`src/rtl/channel_if.sv`:
```
// Bus-and-tag cable plus the wrapper-side command and byte-stream signals of one channel.
// master is the channel engine; slave is whatever drives the device and wrapper side.
interface channel_if;
  logic [7:0] a_bus_in;
  logic [7:0] a_bus_out;
  logic       a_operational_out;
  logic       a_request_in;
  logic       a_hold_out;
  logic       a_select_out;
  logic       a_select_in;
  logic       a_address_out;
  logic       a_operational_in;
  logic       a_address_in;
  logic       a_command_out;
  logic       a_status_in;
  logic       a_service_in;
  logic       a_service_out;
  logic       a_suppress_out;
  logic       active;
  logic [7:0] addr;
  logic [7:0] command;
  logic       start;
  logic       stop;
  logic [7:0] status_tdata;
  logic       status_tvalid;
  logic [7:0] data_send_tdata;
  logic       data_send_tvalid;
  logic       data_send_tready;
  logic [7:0] data_recv_tdata;
  logic       data_recv_tvalid;
  logic       data_recv_tready;

  // request-in is carried on the cable but the engine never looks at it.
  modport master (
    input  a_bus_in, a_select_in, a_operational_in, a_address_in, a_status_in, a_service_in,
    input  addr, command, start, stop, data_send_tdata, data_send_tvalid, data_recv_tready,
    output a_bus_out, a_operational_out, a_hold_out, a_select_out, a_address_out,
    output a_command_out, a_service_out, a_suppress_out, active, status_tdata, status_tvalid,
    output data_send_tready, data_recv_tdata, data_recv_tvalid
  );

  modport slave (
    output a_bus_in, a_request_in, a_select_in, a_operational_in, a_address_in, a_status_in,
    output a_service_in, addr, command, start, stop, data_send_tdata, data_send_tvalid,
    output data_recv_tready,
    input  a_bus_out, a_operational_out, a_hold_out, a_select_out, a_address_out,
    input  a_command_out, a_service_out, a_suppress_out, active, status_tdata, status_tvalid,
    input  data_send_tready, data_recv_tdata, data_recv_tvalid
  );
endinterface

```
`src/rtl/channel.sv`:
```
// Bus-and-tag channel engine: selects one device, issues a command, moves data bytes
// between the cable and two byte streams, and reports status bytes.
module channel (
  input  logic      clk,
  input  logic      reset,
  channel_if.master bus
);

  typedef enum logic [3:0] {
    StIdle, StSel, StCmd, StWaitIstat, StStatIni, StData, StXfer, StSvcWait,
    StStopWait, StWaitEstat, StStatEnd, StDisc
  } state_e;

  localparam int unsigned TSel  = 0;
  localparam int unsigned TOp   = 1;
  localparam int unsigned TAddr = 2;
  localparam int unsigned TStat = 3;
  localparam int unsigned TSvc  = 4;

  state_e     state_q, state_d;
  logic [4:0] tag_s1_q, tag_s2_q, tag_s3_q;
  logic [7:0] bin_s1_q, bin_s2_q;
  logic [7:0] addr_q, addr_d, cmd_q, cmd_d;
  logic [7:0] bus_out_q, bus_out_d;
  logic       address_out_q, address_out_d, command_out_q, command_out_d;
  logic       service_out_q, service_out_d, select_out_q, select_out_d;
  logic       active_q, active_d, oper_q;
  logic [7:0] status_tdata_q, status_tdata_d;
  logic       status_tvalid_q, status_tvalid_d;
  logic       send_tready_q, send_tready_d;
  logic [7:0] recv_tdata_q, recv_tdata_d;
  logic       recv_tvalid_q, recv_tvalid_d;
  logic       stop_pending_q, stop_pending_d;
  logic       addr_rise, addr_fall, stat_rise, stat_fall, svc_rise, svc_fall;

  // Edges are taken between the second and a third stage so a tag-in change reaches the
  // responding tag-out three clocks later.
  assign addr_rise = tag_s2_q[TAddr] & ~tag_s3_q[TAddr];
  assign addr_fall = ~tag_s2_q[TAddr] & tag_s3_q[TAddr];
  assign stat_rise = tag_s2_q[TStat] & ~tag_s3_q[TStat];
  assign stat_fall = ~tag_s2_q[TStat] & tag_s3_q[TStat];
  assign svc_rise  = tag_s2_q[TSvc] & ~tag_s3_q[TSvc];
  assign svc_fall  = ~tag_s2_q[TSvc] & tag_s3_q[TSvc];

  always_ff @(posedge clk) begin
    if (reset) begin
      tag_s1_q <= '0;
      tag_s2_q <= '0;
      tag_s3_q <= '0;
      bin_s1_q <= '0;
      bin_s2_q <= '0;
    end else begin
      tag_s1_q <= {bus.a_service_in, bus.a_status_in, bus.a_address_in,
                   bus.a_operational_in, bus.a_select_in};
      tag_s2_q <= tag_s1_q;
      tag_s3_q <= tag_s2_q;
      bin_s1_q <= bus.a_bus_in;
      bin_s2_q <= bin_s1_q;
    end
  end

  always_ff @(posedge clk) begin
    if (reset) begin
      state_q         <= StIdle;
      addr_q          <= '0;
      cmd_q           <= '0;
      bus_out_q       <= '0;
      address_out_q   <= 1'b0;
      command_out_q   <= 1'b0;
      service_out_q   <= 1'b0;
      select_out_q    <= 1'b0;
      active_q        <= 1'b0;
      oper_q          <= 1'b0;
      status_tdata_q  <= '0;
      status_tvalid_q <= 1'b0;
      send_tready_q   <= 1'b0;
      recv_tdata_q    <= '0;
      recv_tvalid_q   <= 1'b0;
      stop_pending_q  <= 1'b0;
    end else begin
      state_q         <= state_d;
      addr_q          <= addr_d;
      cmd_q           <= cmd_d;
      bus_out_q       <= bus_out_d;
      address_out_q   <= address_out_d;
      command_out_q   <= command_out_d;
      service_out_q   <= service_out_d;
      select_out_q    <= select_out_d;
      active_q        <= active_d;
      oper_q          <= 1'b1;
      status_tdata_q  <= status_tdata_d;
      status_tvalid_q <= status_tvalid_d;
      send_tready_q   <= send_tready_d;
      recv_tdata_q    <= recv_tdata_d;
      recv_tvalid_q   <= recv_tvalid_d;
      stop_pending_q  <= stop_pending_d;
    end
  end

  always_comb begin
    state_d         = state_q;
    addr_d          = addr_q;
    cmd_d           = cmd_q;
    bus_out_d       = bus_out_q;
    address_out_d   = address_out_q;
    command_out_d   = command_out_q;
    service_out_d   = service_out_q;
    select_out_d    = select_out_q;
    active_d        = active_q;
    status_tdata_d  = status_tdata_q;
    status_tvalid_d = 1'b0;
    send_tready_d   = send_tready_q;
    recv_tdata_d    = recv_tdata_q;
    recv_tvalid_d   = recv_tvalid_q;
    stop_pending_d  = stop_pending_q;
    unique case (state_q)
      StIdle: begin
        if (bus.start) begin
          addr_d        = bus.addr;
          cmd_d         = bus.command;
          bus_out_d     = bus.addr;
          address_out_d = 1'b1;
          active_d      = 1'b1;
          state_d       = StSel;
        end
      end
      StSel: begin
        select_out_d = 1'b1;
        // Select-in coming back before operational-in means nobody answered.
        if (tag_s2_q[TSel] && !tag_s2_q[TOp]) begin
          select_out_d  = 1'b0;
          address_out_d = 1'b0;
          bus_out_d     = '0;
          active_d      = 1'b0;
          state_d       = StIdle;
        end else if (tag_s2_q[TOp] && addr_rise) begin
          address_out_d = 1'b0;
          if (bin_s2_q == addr_q) begin
            bus_out_d     = cmd_q;
            command_out_d = 1'b1;
            state_d       = StCmd;
          end else begin
            bus_out_d = '0;
            state_d   = StDisc;
          end
        end
      end
      StCmd: begin
        if (addr_fall) begin
          command_out_d = 1'b0;
          bus_out_d     = '0;
          state_d       = StWaitIstat;
        end
      end
      StWaitIstat, StWaitEstat: begin
        if (stat_rise) begin
          status_tdata_d  = bin_s2_q;
          status_tvalid_d = 1'b1;
          service_out_d   = 1'b1;
          state_d         = (state_q == StWaitIstat) ? StStatIni : StStatEnd;
        end
      end
      StStatIni: begin
        if (stat_fall) begin
          service_out_d = 1'b0;
          state_d       = (status_tdata_q == 8'h00) ? StData : StDisc;
        end
      end
      StStatEnd: begin
        if (stat_fall) begin
          service_out_d = 1'b0;
          state_d       = StDisc;
        end
      end
      StData: begin
        if (stat_rise) begin
          status_tdata_d  = bin_s2_q;
          status_tvalid_d = 1'b1;
          service_out_d   = 1'b1;
          state_d         = StStatEnd;
        end else if (svc_rise) begin
          if (stop_pending_q || bus.stop) begin
            command_out_d  = 1'b1;
            stop_pending_d = 1'b0;
            state_d        = StStopWait;
          end else if (cmd_q[0]) begin
            send_tready_d = 1'b1;
            state_d       = StXfer;
          end else begin
            recv_tdata_d  = bin_s2_q;
            recv_tvalid_d = 1'b1;
            state_d       = StXfer;
          end
        end else if (bus.stop) begin
          stop_pending_d = 1'b1;
        end
      end
      StXfer: begin
        // A handshake landing together with stop still completes; the stop is kept for later.
        if (send_tready_q && bus.data_send_tvalid) begin
          bus_out_d      = bus.data_send_tdata;
          send_tready_d  = 1'b0;
          service_out_d  = 1'b1;
          stop_pending_d = stop_pending_q | bus.stop;
          state_d        = StSvcWait;
        end else if (recv_tvalid_q && bus.data_recv_tready) begin
          recv_tvalid_d  = 1'b0;
          service_out_d  = 1'b1;
          stop_pending_d = stop_pending_q | bus.stop;
          state_d        = StSvcWait;
        end else if (bus.stop) begin
          send_tready_d = 1'b0;
          recv_tvalid_d = 1'b0;
          command_out_d = 1'b1;
          state_d       = StStopWait;
        end
      end
      StSvcWait: begin
        if (bus.stop) stop_pending_d = 1'b1;
        if (svc_fall) begin
          service_out_d = 1'b0;
          bus_out_d     = '0;
          state_d       = StData;
        end
      end
      StStopWait: begin
        if (svc_fall) begin
          command_out_d = 1'b0;
          state_d       = StWaitEstat;
        end
      end
      StDisc: begin
        if (!tag_s2_q[TOp]) begin
          select_out_d   = 1'b0;
          address_out_d  = 1'b0;
          command_out_d  = 1'b0;
          service_out_d  = 1'b0;
          bus_out_d      = '0;
          active_d       = 1'b0;
          stop_pending_d = 1'b0;
          state_d        = StIdle;
        end
      end
      default: state_d = StIdle;
    endcase
  end

  assign bus.a_bus_out         = bus_out_q;
  assign bus.a_operational_out = oper_q;
  assign bus.a_hold_out        = select_out_q;
  assign bus.a_select_out      = select_out_q;
  assign bus.a_address_out     = address_out_q;
  assign bus.a_command_out     = command_out_q;
  assign bus.a_service_out     = service_out_q;
  assign bus.a_suppress_out    = 1'b0;
  assign bus.active            = active_q;
  assign bus.status_tdata      = status_tdata_q;
  assign bus.status_tvalid     = status_tvalid_q;
  assign bus.data_send_tready  = send_tready_q;
  assign bus.data_recv_tdata   = recv_tdata_q;
  assign bus.data_recv_tvalid  = recv_tvalid_q;

endmodule

```
`src/flat_wrapper.sv`:
```
// flat-port wrapper written by rule: the top's interface ports become plain ports
module channel_flat 
  (clk, reset, bus_a_bus_in, bus_a_select_in, bus_a_operational_in, bus_a_address_in, bus_a_status_in, bus_a_service_in, bus_addr, bus_command, bus_start, bus_stop, bus_data_send_tdata, bus_data_send_tvalid, bus_data_recv_tready, bus_a_bus_out, bus_a_operational_out, bus_a_hold_out, bus_a_select_out, bus_a_address_out, bus_a_command_out, bus_a_service_out, bus_a_suppress_out, bus_active, bus_status_tdata, bus_status_tvalid, bus_data_send_tready, bus_data_recv_tdata, bus_data_recv_tvalid);
  channel_if bus_i ();
  input  logic clk;
  input  logic reset;
  input wire logic [$bits(bus_i.a_bus_in)-1:0] bus_a_bus_in;
  input wire logic [$bits(bus_i.a_select_in)-1:0] bus_a_select_in;
  input wire logic [$bits(bus_i.a_operational_in)-1:0] bus_a_operational_in;
  input wire logic [$bits(bus_i.a_address_in)-1:0] bus_a_address_in;
  input wire logic [$bits(bus_i.a_status_in)-1:0] bus_a_status_in;
  input wire logic [$bits(bus_i.a_service_in)-1:0] bus_a_service_in;
  input wire logic [$bits(bus_i.addr)-1:0] bus_addr;
  input wire logic [$bits(bus_i.command)-1:0] bus_command;
  input wire logic [$bits(bus_i.start)-1:0] bus_start;
  input wire logic [$bits(bus_i.stop)-1:0] bus_stop;
  input wire logic [$bits(bus_i.data_send_tdata)-1:0] bus_data_send_tdata;
  input wire logic [$bits(bus_i.data_send_tvalid)-1:0] bus_data_send_tvalid;
  input wire logic [$bits(bus_i.data_recv_tready)-1:0] bus_data_recv_tready;
  output wire logic [$bits(bus_i.a_bus_out)-1:0] bus_a_bus_out;
  output wire logic [$bits(bus_i.a_operational_out)-1:0] bus_a_operational_out;
  output wire logic [$bits(bus_i.a_hold_out)-1:0] bus_a_hold_out;
  output wire logic [$bits(bus_i.a_select_out)-1:0] bus_a_select_out;
  output wire logic [$bits(bus_i.a_address_out)-1:0] bus_a_address_out;
  output wire logic [$bits(bus_i.a_command_out)-1:0] bus_a_command_out;
  output wire logic [$bits(bus_i.a_service_out)-1:0] bus_a_service_out;
  output wire logic [$bits(bus_i.a_suppress_out)-1:0] bus_a_suppress_out;
  output wire logic [$bits(bus_i.active)-1:0] bus_active;
  output wire logic [$bits(bus_i.status_tdata)-1:0] bus_status_tdata;
  output wire logic [$bits(bus_i.status_tvalid)-1:0] bus_status_tvalid;
  output wire logic [$bits(bus_i.data_send_tready)-1:0] bus_data_send_tready;
  output wire logic [$bits(bus_i.data_recv_tdata)-1:0] bus_data_recv_tdata;
  output wire logic [$bits(bus_i.data_recv_tvalid)-1:0] bus_data_recv_tvalid;
  assign bus_i.a_bus_in = bus_a_bus_in;
  assign bus_i.a_select_in = bus_a_select_in;
  assign bus_i.a_operational_in = bus_a_operational_in;
  assign bus_i.a_address_in = bus_a_address_in;
  assign bus_i.a_status_in = bus_a_status_in;
  assign bus_i.a_service_in = bus_a_service_in;
  assign bus_i.addr = bus_addr;
  assign bus_i.command = bus_command;
  assign bus_i.start = bus_start;
  assign bus_i.stop = bus_stop;
  assign bus_i.data_send_tdata = bus_data_send_tdata;
  assign bus_i.data_send_tvalid = bus_data_send_tvalid;
  assign bus_i.data_recv_tready = bus_data_recv_tready;
  assign bus_a_bus_out = bus_i.a_bus_out;
  assign bus_a_operational_out = bus_i.a_operational_out;
  assign bus_a_hold_out = bus_i.a_hold_out;
  assign bus_a_select_out = bus_i.a_select_out;
  assign bus_a_address_out = bus_i.a_address_out;
  assign bus_a_command_out = bus_i.a_command_out;
  assign bus_a_service_out = bus_i.a_service_out;
  assign bus_a_suppress_out = bus_i.a_suppress_out;
  assign bus_active = bus_i.active;
  assign bus_status_tdata = bus_i.status_tdata;
  assign bus_status_tvalid = bus_i.status_tvalid;
  assign bus_data_send_tready = bus_i.data_send_tready;
  assign bus_data_recv_tdata = bus_i.data_recv_tdata;
  assign bus_data_recv_tvalid = bus_i.data_recv_tvalid;
  channel u_core (.clk(clk), .reset(reset), .bus(bus_i));
endmodule
```
`config.mk`:
```
export PLATFORM = asap7
export DESIGN_NAME = channel_flat
export DESIGN_NICKNAME = d
export VERILOG_FILES = /design/src/rtl/channel_if.sv /design/src/rtl/channel.sv /design/src/flat_wrapper.sv
export SDC_FILE = /design/constraint.sdc
export NUM_CORES = 1
export LEC_CHECK = 0
export BUFFER_PORTS_ARGS = -buffer_cell BUFx2_ASAP7_75t_R
export CORE_ASPECT_RATIO = 0.75
export CORE_MARGIN = 1.2
export CORE_UTILIZATION = 55
export CORNER = TC
export CTS_BUF_LIST = BUFx4_ASAP7_75t_R BUFx8_ASAP7_75t_R
export CTS_CLUSTER_SIZE = 20
export DETAILED_ROUTE_END_ITERATION = 10
export PLACE_DENSITY = 0.82
export SLEW_MARGIN = 20
export SYNTH_ARGS = -nofsm -noshare
export SYNTH_HDL_FRONTEND = slang
export SYNTH_SLANG_ARGS = --single-unit
export TNS_END_PERCENT = 20
```
`constraint.sdc`:
```
# times in ps, capacitances in fF
create_clock -name clk -period 360 [get_ports clk]
set_input_delay 0 -clock clk [delete_from_list [all_inputs] [get_ports clk]]
set_output_delay 0 -clock clk [all_outputs]
set_load 1 [all_outputs]
```
==> out/qor.csv, run 1 <==
metric;value;unit
Post-Syn Area;59.6;sq um
CP delay by family, top;simple AND/OR/NAND/NOR gates;
maximum VDD drop;0.00423;V
GRT Util Overall;0.100;
Initial Utilization;0.578;
area share of the largest cell type after synthesis;0.406;
Sequential Power Share;0.363;
combinational share of power;0.472;
post_cts resized;0;
Critical Path RT;420;ps
Finished Layout Cells;709;
Yosys reg bits;83;
unrepaired setup endpoints after global routing;false;
worst hold path type;primary input to flip-flop;
post-route minimum period;347;ps
nature of the critical path startpoint;flip-flop;
Clock transition at path regs;29;ps
Die X-Extent;14.4;microns
R2R Path Start;u_core.state_q[3];
Clock power frac;0.165;
Hold Startpoint;bus_addr[1];
H-tree depth;3;
number of global-route vias before repair;4508;
layout cell share with drive strength beyond 1;0.521;
hold_ws;4.43;ps
final hold violation count;0;
worst reg2reg endpoint;u_core.bus.a_bus_out[1];
final setup vio count;0;
Bufs and invs on worst path;2;
Synth area leader;DFFHQNx1;
Leak;67.9;nW
Top Ports;78;
CTS Root Buffer Type;BUFx4;
Slew HR;0.642;
M2 WL;516;microns
slowest library cell on the worst path;DFFHQNx1;
clk sinks;83;
Mapped Nets;493;
worst slew pin tran;115;ps
drt first pass iters;4;
Place WS;25.1;ps
Critical Path Max Stage Delay;82;ps
final cycle utilization of the critical path;0.965;
Layout area overhead;29.2;%
switching power;0.000396;W
Max Fanout on Critical Path;14;
PortBufs;76;
post-route ant nets;0;
grt total ovfl;0;
sequential area share after synthesis;0.406;
clock skew;5.97;ps
gpl congestion;0.595;
Core ar.;103;sq um
Total Wirelength;1.36;mm
maximum number of pins on one net before global-route repair;40;
top post-synthesis cells by area;DFFHQNx1, OA211x2, NAND2x1;
max_cap viols;0;
yosys warns;1;
via count;4802;
ANT cells;0;
Post-CTS Setup Repair Bufs;0;
most used cell, CP;BUFx3;
clock buffer depth;2;
hold path endpoint;u_core.addr_q[1];
routed len/inst;1.91;microns
first-pass GRT wire length;2.16;mm
design internal power;0.000659;W
Skew-Pair Late Insertion Delay;68;ps
Detailed Place HPWL;897;microns
CTS tree;built;
kind of critical path;flip-flop to flip-flop;
final instance area;77.0;sq um
most numerous cell in the Yosys netlist;DFFHQNx1;
post-place instance area;65.7;sq um
# rows;32;
PD cells;13700;nW/um^2
Starting DRT DRC Count;104;
switching portion of total power;0.376;
Synth Instances;450;
M3 wire len;610;microns
Final WS setup;12.5;ps
Crit. End Element;flip-flop;
CTS Buf Count;9;
NumNets Final;683;
Slew Limit Fails;0;
status;finished clean;
crit-path cells;BUFx3, NOR2x1, NAND2x1, AO31x2, BUFx3, AND2x2, OR3x1, AOI211x1;
height of the chip;11.4;microns
Setup TNS;0;ps
Top FF cell, synth;DFFHQNx1;
routed vias/inst;6.77;
flop2flop setup slack;13;ps
dpl cells;573;
Distinct cells, synth;39;
Peak Freq;2880;MHz
M4 WL post-DR;194;microns
WHS Path Cells;4;
Reg2Reg Depth;8;
async set-reset flop share out of synthesis;0;
fillers;477;
DRC;0;
Worst Path Arrival;407;ps
die area;165;sq um
syn avg cell area;0.132;sq um
most frequent cells after synthesis;DFFHQNx1, INVx1, NAND2x1, OA211x2, NOR2x1;
[per-stage QoR]
stage                     utilization  total power (W)
after floorplan                     -         0.000796
after global placement          0.638         0.000847
after detailed placement        0.638         0.000853
after CTS                       0.746          0.00105
after global routing            0.747          0.00109
final                           0.747          0.00106
[cell usage in the layout, fill, tap and decap left out, types with 2 or more instances in the layout]
cell type | synthesis | layout
BUFx4 | 0 | 9
AND5x1 | 3 | 3
AND3x1 | 10 | 10
BUFx2 | 20 | 196
NAND2x1 | 51 | 51
AO31x2 | 2 | 2
OR2x2 | 4 | 4
OR3x1 | 13 | 13
NAND3x1 | 3 | 3
AO32x1 | 3 | 3
AO221x1 | 3 | 3
OAI21x1 | 5 | 5
XOR2x2 | 2 | 2
INVx1 | 60 | 60
INVx3 | 1 | 2
AOI21x1 | 3 | 3
AND2x2 | 24 | 24
AO21x1 | 10 | 10
AOI22x1 | 12 | 12
BUFx3 | 7 | 12
DFFHQNx1 | 83 | 83
OR4x1 | 3 | 3
AND4x1 | 5 | 5
OR5x1 | 2 | 2
NOR2x1 | 25 | 25
CKINVDCx6p67 | 0 | 2
XNOR2x2 | 9 | 9
AOI211x1 | 12 | 12
OA21x2 | 13 | 13
OA211x2 | 50 | 50
[cell type report]
| class | count | area (sq um) | share of cell area |
|---|---|---|---|
| clock buffer | 9 | 0.919 | 0.0119 |
| inverter | 61 | 2.70 | 0.0350 |
| sequential | 83 | 24.2 | 0.314 |
| timing repair buffer | 209 | 15.5 | 0.201 |
| tap | 64 | 1.87 | 0.0242 |
| multi-input combinational | 275 | 30.2 | 0.392 |
| tie | 1 | 0.0437 | 0.000568 |
| clock inverter | 7 | 1.62 | 0.0210 |
[state kept, by name, indices dropped and copies added, names as in the netlist, 8 cells and up]
signal	cells
u_core.bin_s2_q	8
u_core.bus.data_recv_tdata	8
u_core.bin_s1_q	8
u_core.bus.status_tdata	8
u_core.bus.a_bus_out	8
u_core.addr_q	8
u_core.cmd_q	8
[routing by layer]
layer,track usage,up-vias,share of wire
M7,0,-,0
M6,0,0,0
M5,0.0243,0,0.024
M4,0.0479,40,0.14
M3,0.186,367,0.45
M2,0.232,2480,0.38
M1,-,1915,-
[cells by family after synthesis]
| logic type | Yosys count | synth area share |
|---|---|---|
| XOR/XNOR | 11 | 0.0296 |
| flip-flops | 83 | 0.406 |
| buffers and inverters | 91 | 0.0868 |
| AND/OR/NAND/NOR | 145 | 0.222 |
| other | 1 | 0.000734 |
| AO/OA/AOI/OAI | 119 | 0.255 |
[how the worst max path moves through the flow]
stage                           start                            end  slack (ps)  cells past startpoint
detailed placement  u_core.state_q[1]              u_core.state_q[0]          25                      6
CTS                 u_core.state_q[3]        u_core.bus.a_bus_out[1]          18                      8
floorplan           u_core.state_q[0]  u_core.bus.data_recv_tdata[5]          55                      8
global route        u_core.state_q[3]        u_core.bus.a_bus_out[7]           2                      8
global placement    u_core.state_q[3]              u_core.state_q[0]          30                      6
finish              u_core.state_q[3]        u_core.bus.a_bus_out[1]          13                      8
[timing repair]
| item | CTS | global route |
|---|---|---|
| hold endpoints to repair | 58 | 2 |
| hold buffers | 118 | 2 |
| endpoints found under the setup margin | 0 | 0 |
[power by group through the flow]
stage / combinational, W / sequential, W / clock (W)
final: 0.000498 / 0.000383 / 0.000174
after global routing: 0.000520 / 0.000385 / 0.000184
after CTS: 0.000491 / 0.000382 / 0.000175
after detailed placement: 0.000459 / 0.000394 / 0
after global placement: 0.000453 / 0.000394 / 0
after floorplan: 0.000411 / 0.000385 / 0
[worst reg2reg max path, delay by kind of cell, from the launching register on]
family / cells / stage delay, ps
simple gates: 4 / 120
buf+inv: 2 / 77
compound gates: 2 / 62
flops: 1 / 82
(Power assumes the default switching activity.)
==> run 2, diff against run 1 <==
- PLACE_DENSITY: 0.82 -> unset
- PLACE_DENSITY_LB_ADDON: unset -> 0.1
==> out/qor.csv, run 2 (synthesis results as in run 1) <==
metric;value;unit
status;finished clean;
fillers;500;
final cycle utilization of the critical path;0.966;
CTS tree;built;
clk sinks;83;
design internal power;0.000653;W
M3 wire len;602;microns
DRC;0;
PortBufs;76;
NumNets Final;684;
worst slew pin tran;124;ps
Initial Utilization;0.578;
first-pass GRT wire length;2.16;mm
Total Wirelength;1.36;mm
Top Ports;78;
post_cts resized;0;
Slew HR;0.613;
CTS Buf Count;9;
Finished Layout Cells;710;
clock buffer depth;2;
layout cell share with drive strength beyond 1;0.522;
Starting DRT DRC Count;176;
Skew-Pair Late Insertion Delay;66;ps
height of the chip;11.4;microns
drt first pass iters;4;
unrepaired setup endpoints after global routing;false;
M2 WL;535;microns
number of global-route vias before repair;4504;
Worst Path Arrival;408;ps
Leak;67.7;nW
Setup TNS;0;ps
maximum VDD drop;0.00403;V
M4 WL post-DR;181;microns
Core ar.;103;sq um
final setup vio count;0;
Post-CTS Setup Repair Bufs;0;
CTS Root Buffer Type;BUFx4;
Layout area overhead;28.1;%
Slew Limit Fails;0;
post-route minimum period;348;ps
Seq. cell area;24.2;sq um
highest-count cells in the layout ignoring fill and taps;BUFx2, DFFHQNx1, INVx1, NAND2x1, OA211x2;
PD cells;13600;nW/um^2
clock skew;5.72;ps
dpl cells;575;
leading cell type in the layout, fill and taps excluded;BUFx2;
die area;165;sq um
# rows;32;
routed vias/inst;6.77;
routed len/inst;1.92;microns
Hold Buf Count CTS;113;
Clock transition at path regs;27;ps
switching power;0.000386;W
H-tree depth;3;
max_cap viols;0;
switching portion of total power;0.371;
Critical Path RT;420;ps
worst hold path type;primary input to flip-flop;
Detailed Place HPWL;914;microns
combinational share of power;0.483;
gpl congestion;0.623;
GRT Util Overall;0.100;
Sequential Power Share;0.364;
post-route ant nets;0;
Crit. End Element;flip-flop;
Clock power frac;0.153;
final hold violation count;0;
nature of the critical path startpoint;flip-flop;
grt total ovfl;0;
Die X-Extent;14.4;microns
maximum number of pins on one net before global-route repair;45;
Peak Freq;2880;MHz
Max Fanout on Critical Path;12;
multi-input logic area;30.2;sq um
ANT cells;0;
kind of critical path;flip-flop to flip-flop;
via count;4806;
## run 2: cell count changes in the layout (fill, tap and decap cells not counted)
cell,before,now
CKINVDCx6p67,2,1
BUFx2,196,195
BUFx3,12,14
INVx2,0,1
CKINVDCx5p33,1,0
INVx4,1,0
INVx5,0,1
INVx3,2,4
CKINVDCx8,1,0
## run 2: worst paths after layout
kind | endpoint | slack [ps] | startpoint | depth (start not counted)
worst max-delay path | u_core.state_q[0] | 12 | u_core.state_q[1] | 7
worst min register to register | u_core.tag_s2_q[0] | 46 | u_core.tag_s1_q[0] | 1
worst max register to register | u_core.state_q[0] | 12 | u_core.state_q[1] | 7
worst min-delay path | u_core.addr_q[0] | 3 | bus_addr[0] | 4
## run 2: power groups by stage
stage / Clock [W] / Sequential (W) / Combinational (W)
after floorplan: 0 / 0.000385 / 0.000411
after global placement: 0 / 0.000390 / 0.000460
after detailed placement: 0 / 0.000390 / 0.000465
after CTS: 0.000161 / 0.000378 / 0.000494
after global routing: 0.000169 / 0.000381 / 0.000524
final: 0.000159 / 0.000378 / 0.000502
## run 2: layout make-up
cell class                 count  area share
tap                           64      0.0244
clock buffer                   9      0.0120
tie                            1    0.000573
clock inverter                 7      0.0111
inverter                      61      0.0353
timing repair buffer         210       0.204
sequential                    83       0.317
multi-input combinational    275       0.395
## run 2: through the flow
step	hold WS (ps)	power [W]	area, sq um	setup slack (ps)	utilization
global placement	22.6	0.000850	65.9	33.8	0.639
detailed placement	22.7	0.000855	65.9	29.2	0.639
CTS	0.564	0.00103	75.9	21.6	0.736
floorplan	6.05	0.000796	59.6	54.7	-
global route	1.92	0.00107	76.4	8.75	0.741
finish	3.49	0.00104	76.4	12.4	0.741
## run 2: routing by layer
| metal | share of wire | track usage |
|---|---|---|
| M2 | 0.39 | 0.235 |
| M3 | 0.44 | 0.183 |
| M4 | 0.13 | 0.0436 |
| M5 | 0.031 | 0.0280 |
| M6 | 0 | 0 |
| M7 | 0 | 0 |
## run 2: worst max-delay path, cell delays in order, from the launching register on
cell	delay (ps)
DFFHQNx1	61
BUFx3	37
NAND2x1	35
NOR2x1	27
AO32x1	35
OR5x1	72
OR3x1	38
OA211x2	36
==> run 3, diff against run 2 <==
- CORE_UTILIZATION: 55 -> 58
==> out/qor.csv, run 3 (synthesis results as in run 1) <==
metric;value;unit
Max Fanout on Critical Path;8;
nature of the critical path startpoint;flip-flop;
routed vias/inst;6.89;
Skew-Pair Late Insertion Delay;66;ps
final cycle utilization of the critical path;0.968;
Crit. End Element;flip-flop;
routed len/inst;1.95;microns
maximum number of pins on one net before global-route repair;35;
Detailed Place HPWL;910;microns
NumNets Final;676;
height of the chip;11.2;microns
maximum VDD drop;0.00421;V
Peak Freq;2870;MHz
final hold violation count;0;
Initial Utilization;0.611;
DRC;0;
Layout area overhead;27.8;%
first-pass GRT wire length;2.17;mm
Post-CTS Setup Repair Bufs;0;
M3 Usage GRT;0.204;
Hold Buf Count CTS;112;
Total Wirelength;1.37;mm
WHS Path Cells;4;
Seq. cell area;24.2;sq um
hold path endpoint;u_core.addr_q[0];
Die X-Extent;14.1;microns
ANT cells;0;
final instance area;76.2;sq um
via count;4823;
CP startpoint;u_core.state_q[3];
Critical Path RT;424;ps
grt M4 use;0.0504;
post-route minimum period;348;ps
status;finished clean;
Core ar.;97.6;sq um
drt first pass iters;4;
PortBufs;76;
worst slew pin tran;148;ps
GR Util M2;0.244;
layout cell share with drive strength beyond 1;0.516;
CTS Buf Count;9;
CTS tree;built;
unrepaired setup endpoints after global routing;false;
final setup vio count;0;
kind of critical path;flip-flop to flip-flop;
Slew Limit Fails;0;
multi-input logic area;30.2;sq um
worst reg2reg endpoint;u_core.state_q[0];
Clock transition at path regs;29;ps
PD cells;13900;nW/um^2
die area;158;sq um
Leak;67.5;nW
max_cap viols;0;
grt total ovfl;0;
highest-count cells in the layout ignoring fill and taps;BUFx2, DFFHQNx1, INVx1, NAND2x1, OA211x2;
leading cell type in the layout, fill and taps excluded;BUFx2;
fillers;423;
gr busiest metal;M2;
Top Ports;78;
R2R Path Start;u_core.state_q[3];
worst hold path type;primary input to flip-flop;
GRT Util Overall;0.108;
Setup TNS;0;ps
gpl congestion;0.628;
post_cts resized;0;
Hold Startpoint;bus_addr[0];
clock skew;4.91;ps
post-place instance area;65.7;sq um
CTS Root Buffer Type;BUFx4;
flop2flop setup slack;12;ps
# rows;31;
clock buffer depth;2;
clk sinks;83;
Reg2Reg Depth;6;
number of global-route vias before repair;4577;
post-route ant nets;0;
Starting DRT DRC Count;121;
H-tree depth;3;
Slew HR;0.537;
Worst Path Arrival;412;ps
==> run 3: critical path, stage by stage (launching register included) <==
cell and delay, ps:
DFFHQNx1 85, INVx1 47, AO33x2 61, AND2x2 22, OR5x1 58, OR3x1 37
OA211x2 36
==> run 3: metal layers <==
metal	vias up	wire length, microns
M1	1901	-
M2	2506	497
M3	372	634
M4	44	198
M5	0	38
M6	0	0
M7	-	0
==> run 3: layout make-up <==
type                       instances  share of cell area
sequential                        83               0.318
tap                               62              0.0237
multi-input combinational        275               0.396
tie                                1            0.000574
timing repair buffer             202               0.197
inverter                          61              0.0354
clock inverter                     6              0.0145
clock buffer                      10              0.0144
==> run 3: worst max path at each step <==
stage / endpoint / slack (ps) / depth (start not counted)
after floorplan: u_core.bus.data_recv_tdata[5] / 55 / 8
after global placement: u_core.state_q[0] / 29 / 6
after detailed placement: u_core.state_q[0] / 19 / 6
after CTS: u_core.state_q[0] / 13 / 6
after global routing: u_core.state_q[0] / 4 / 6
final: u_core.state_q[0] / 12 / 6
==> run 3: report_power, final <==
| group | internal (W) | switching, W |
|---|---|---|
| clock | 0.0000667 | 0.000110 |
| combinational | 0.000250 | 0.000253 |
| sequential | 0.000346 | 0.0000361 |
==> run 3: per-stage QoR <==
step,total power (W),hold WS [ps],worst slack (ps),cells,util
floorplan,0.000796,6.05,54.7,450,-
global placement,0.000852,22.6,28.8,571,0.673
detailed placement,0.000857,22.7,19.4,571,0.673
CTS,0.00105,1.09,13.2,699,0.780
global route,0.00109,0.130,3.93,700,0.780
finish,0.00106,1.86,11.7,700,0.780
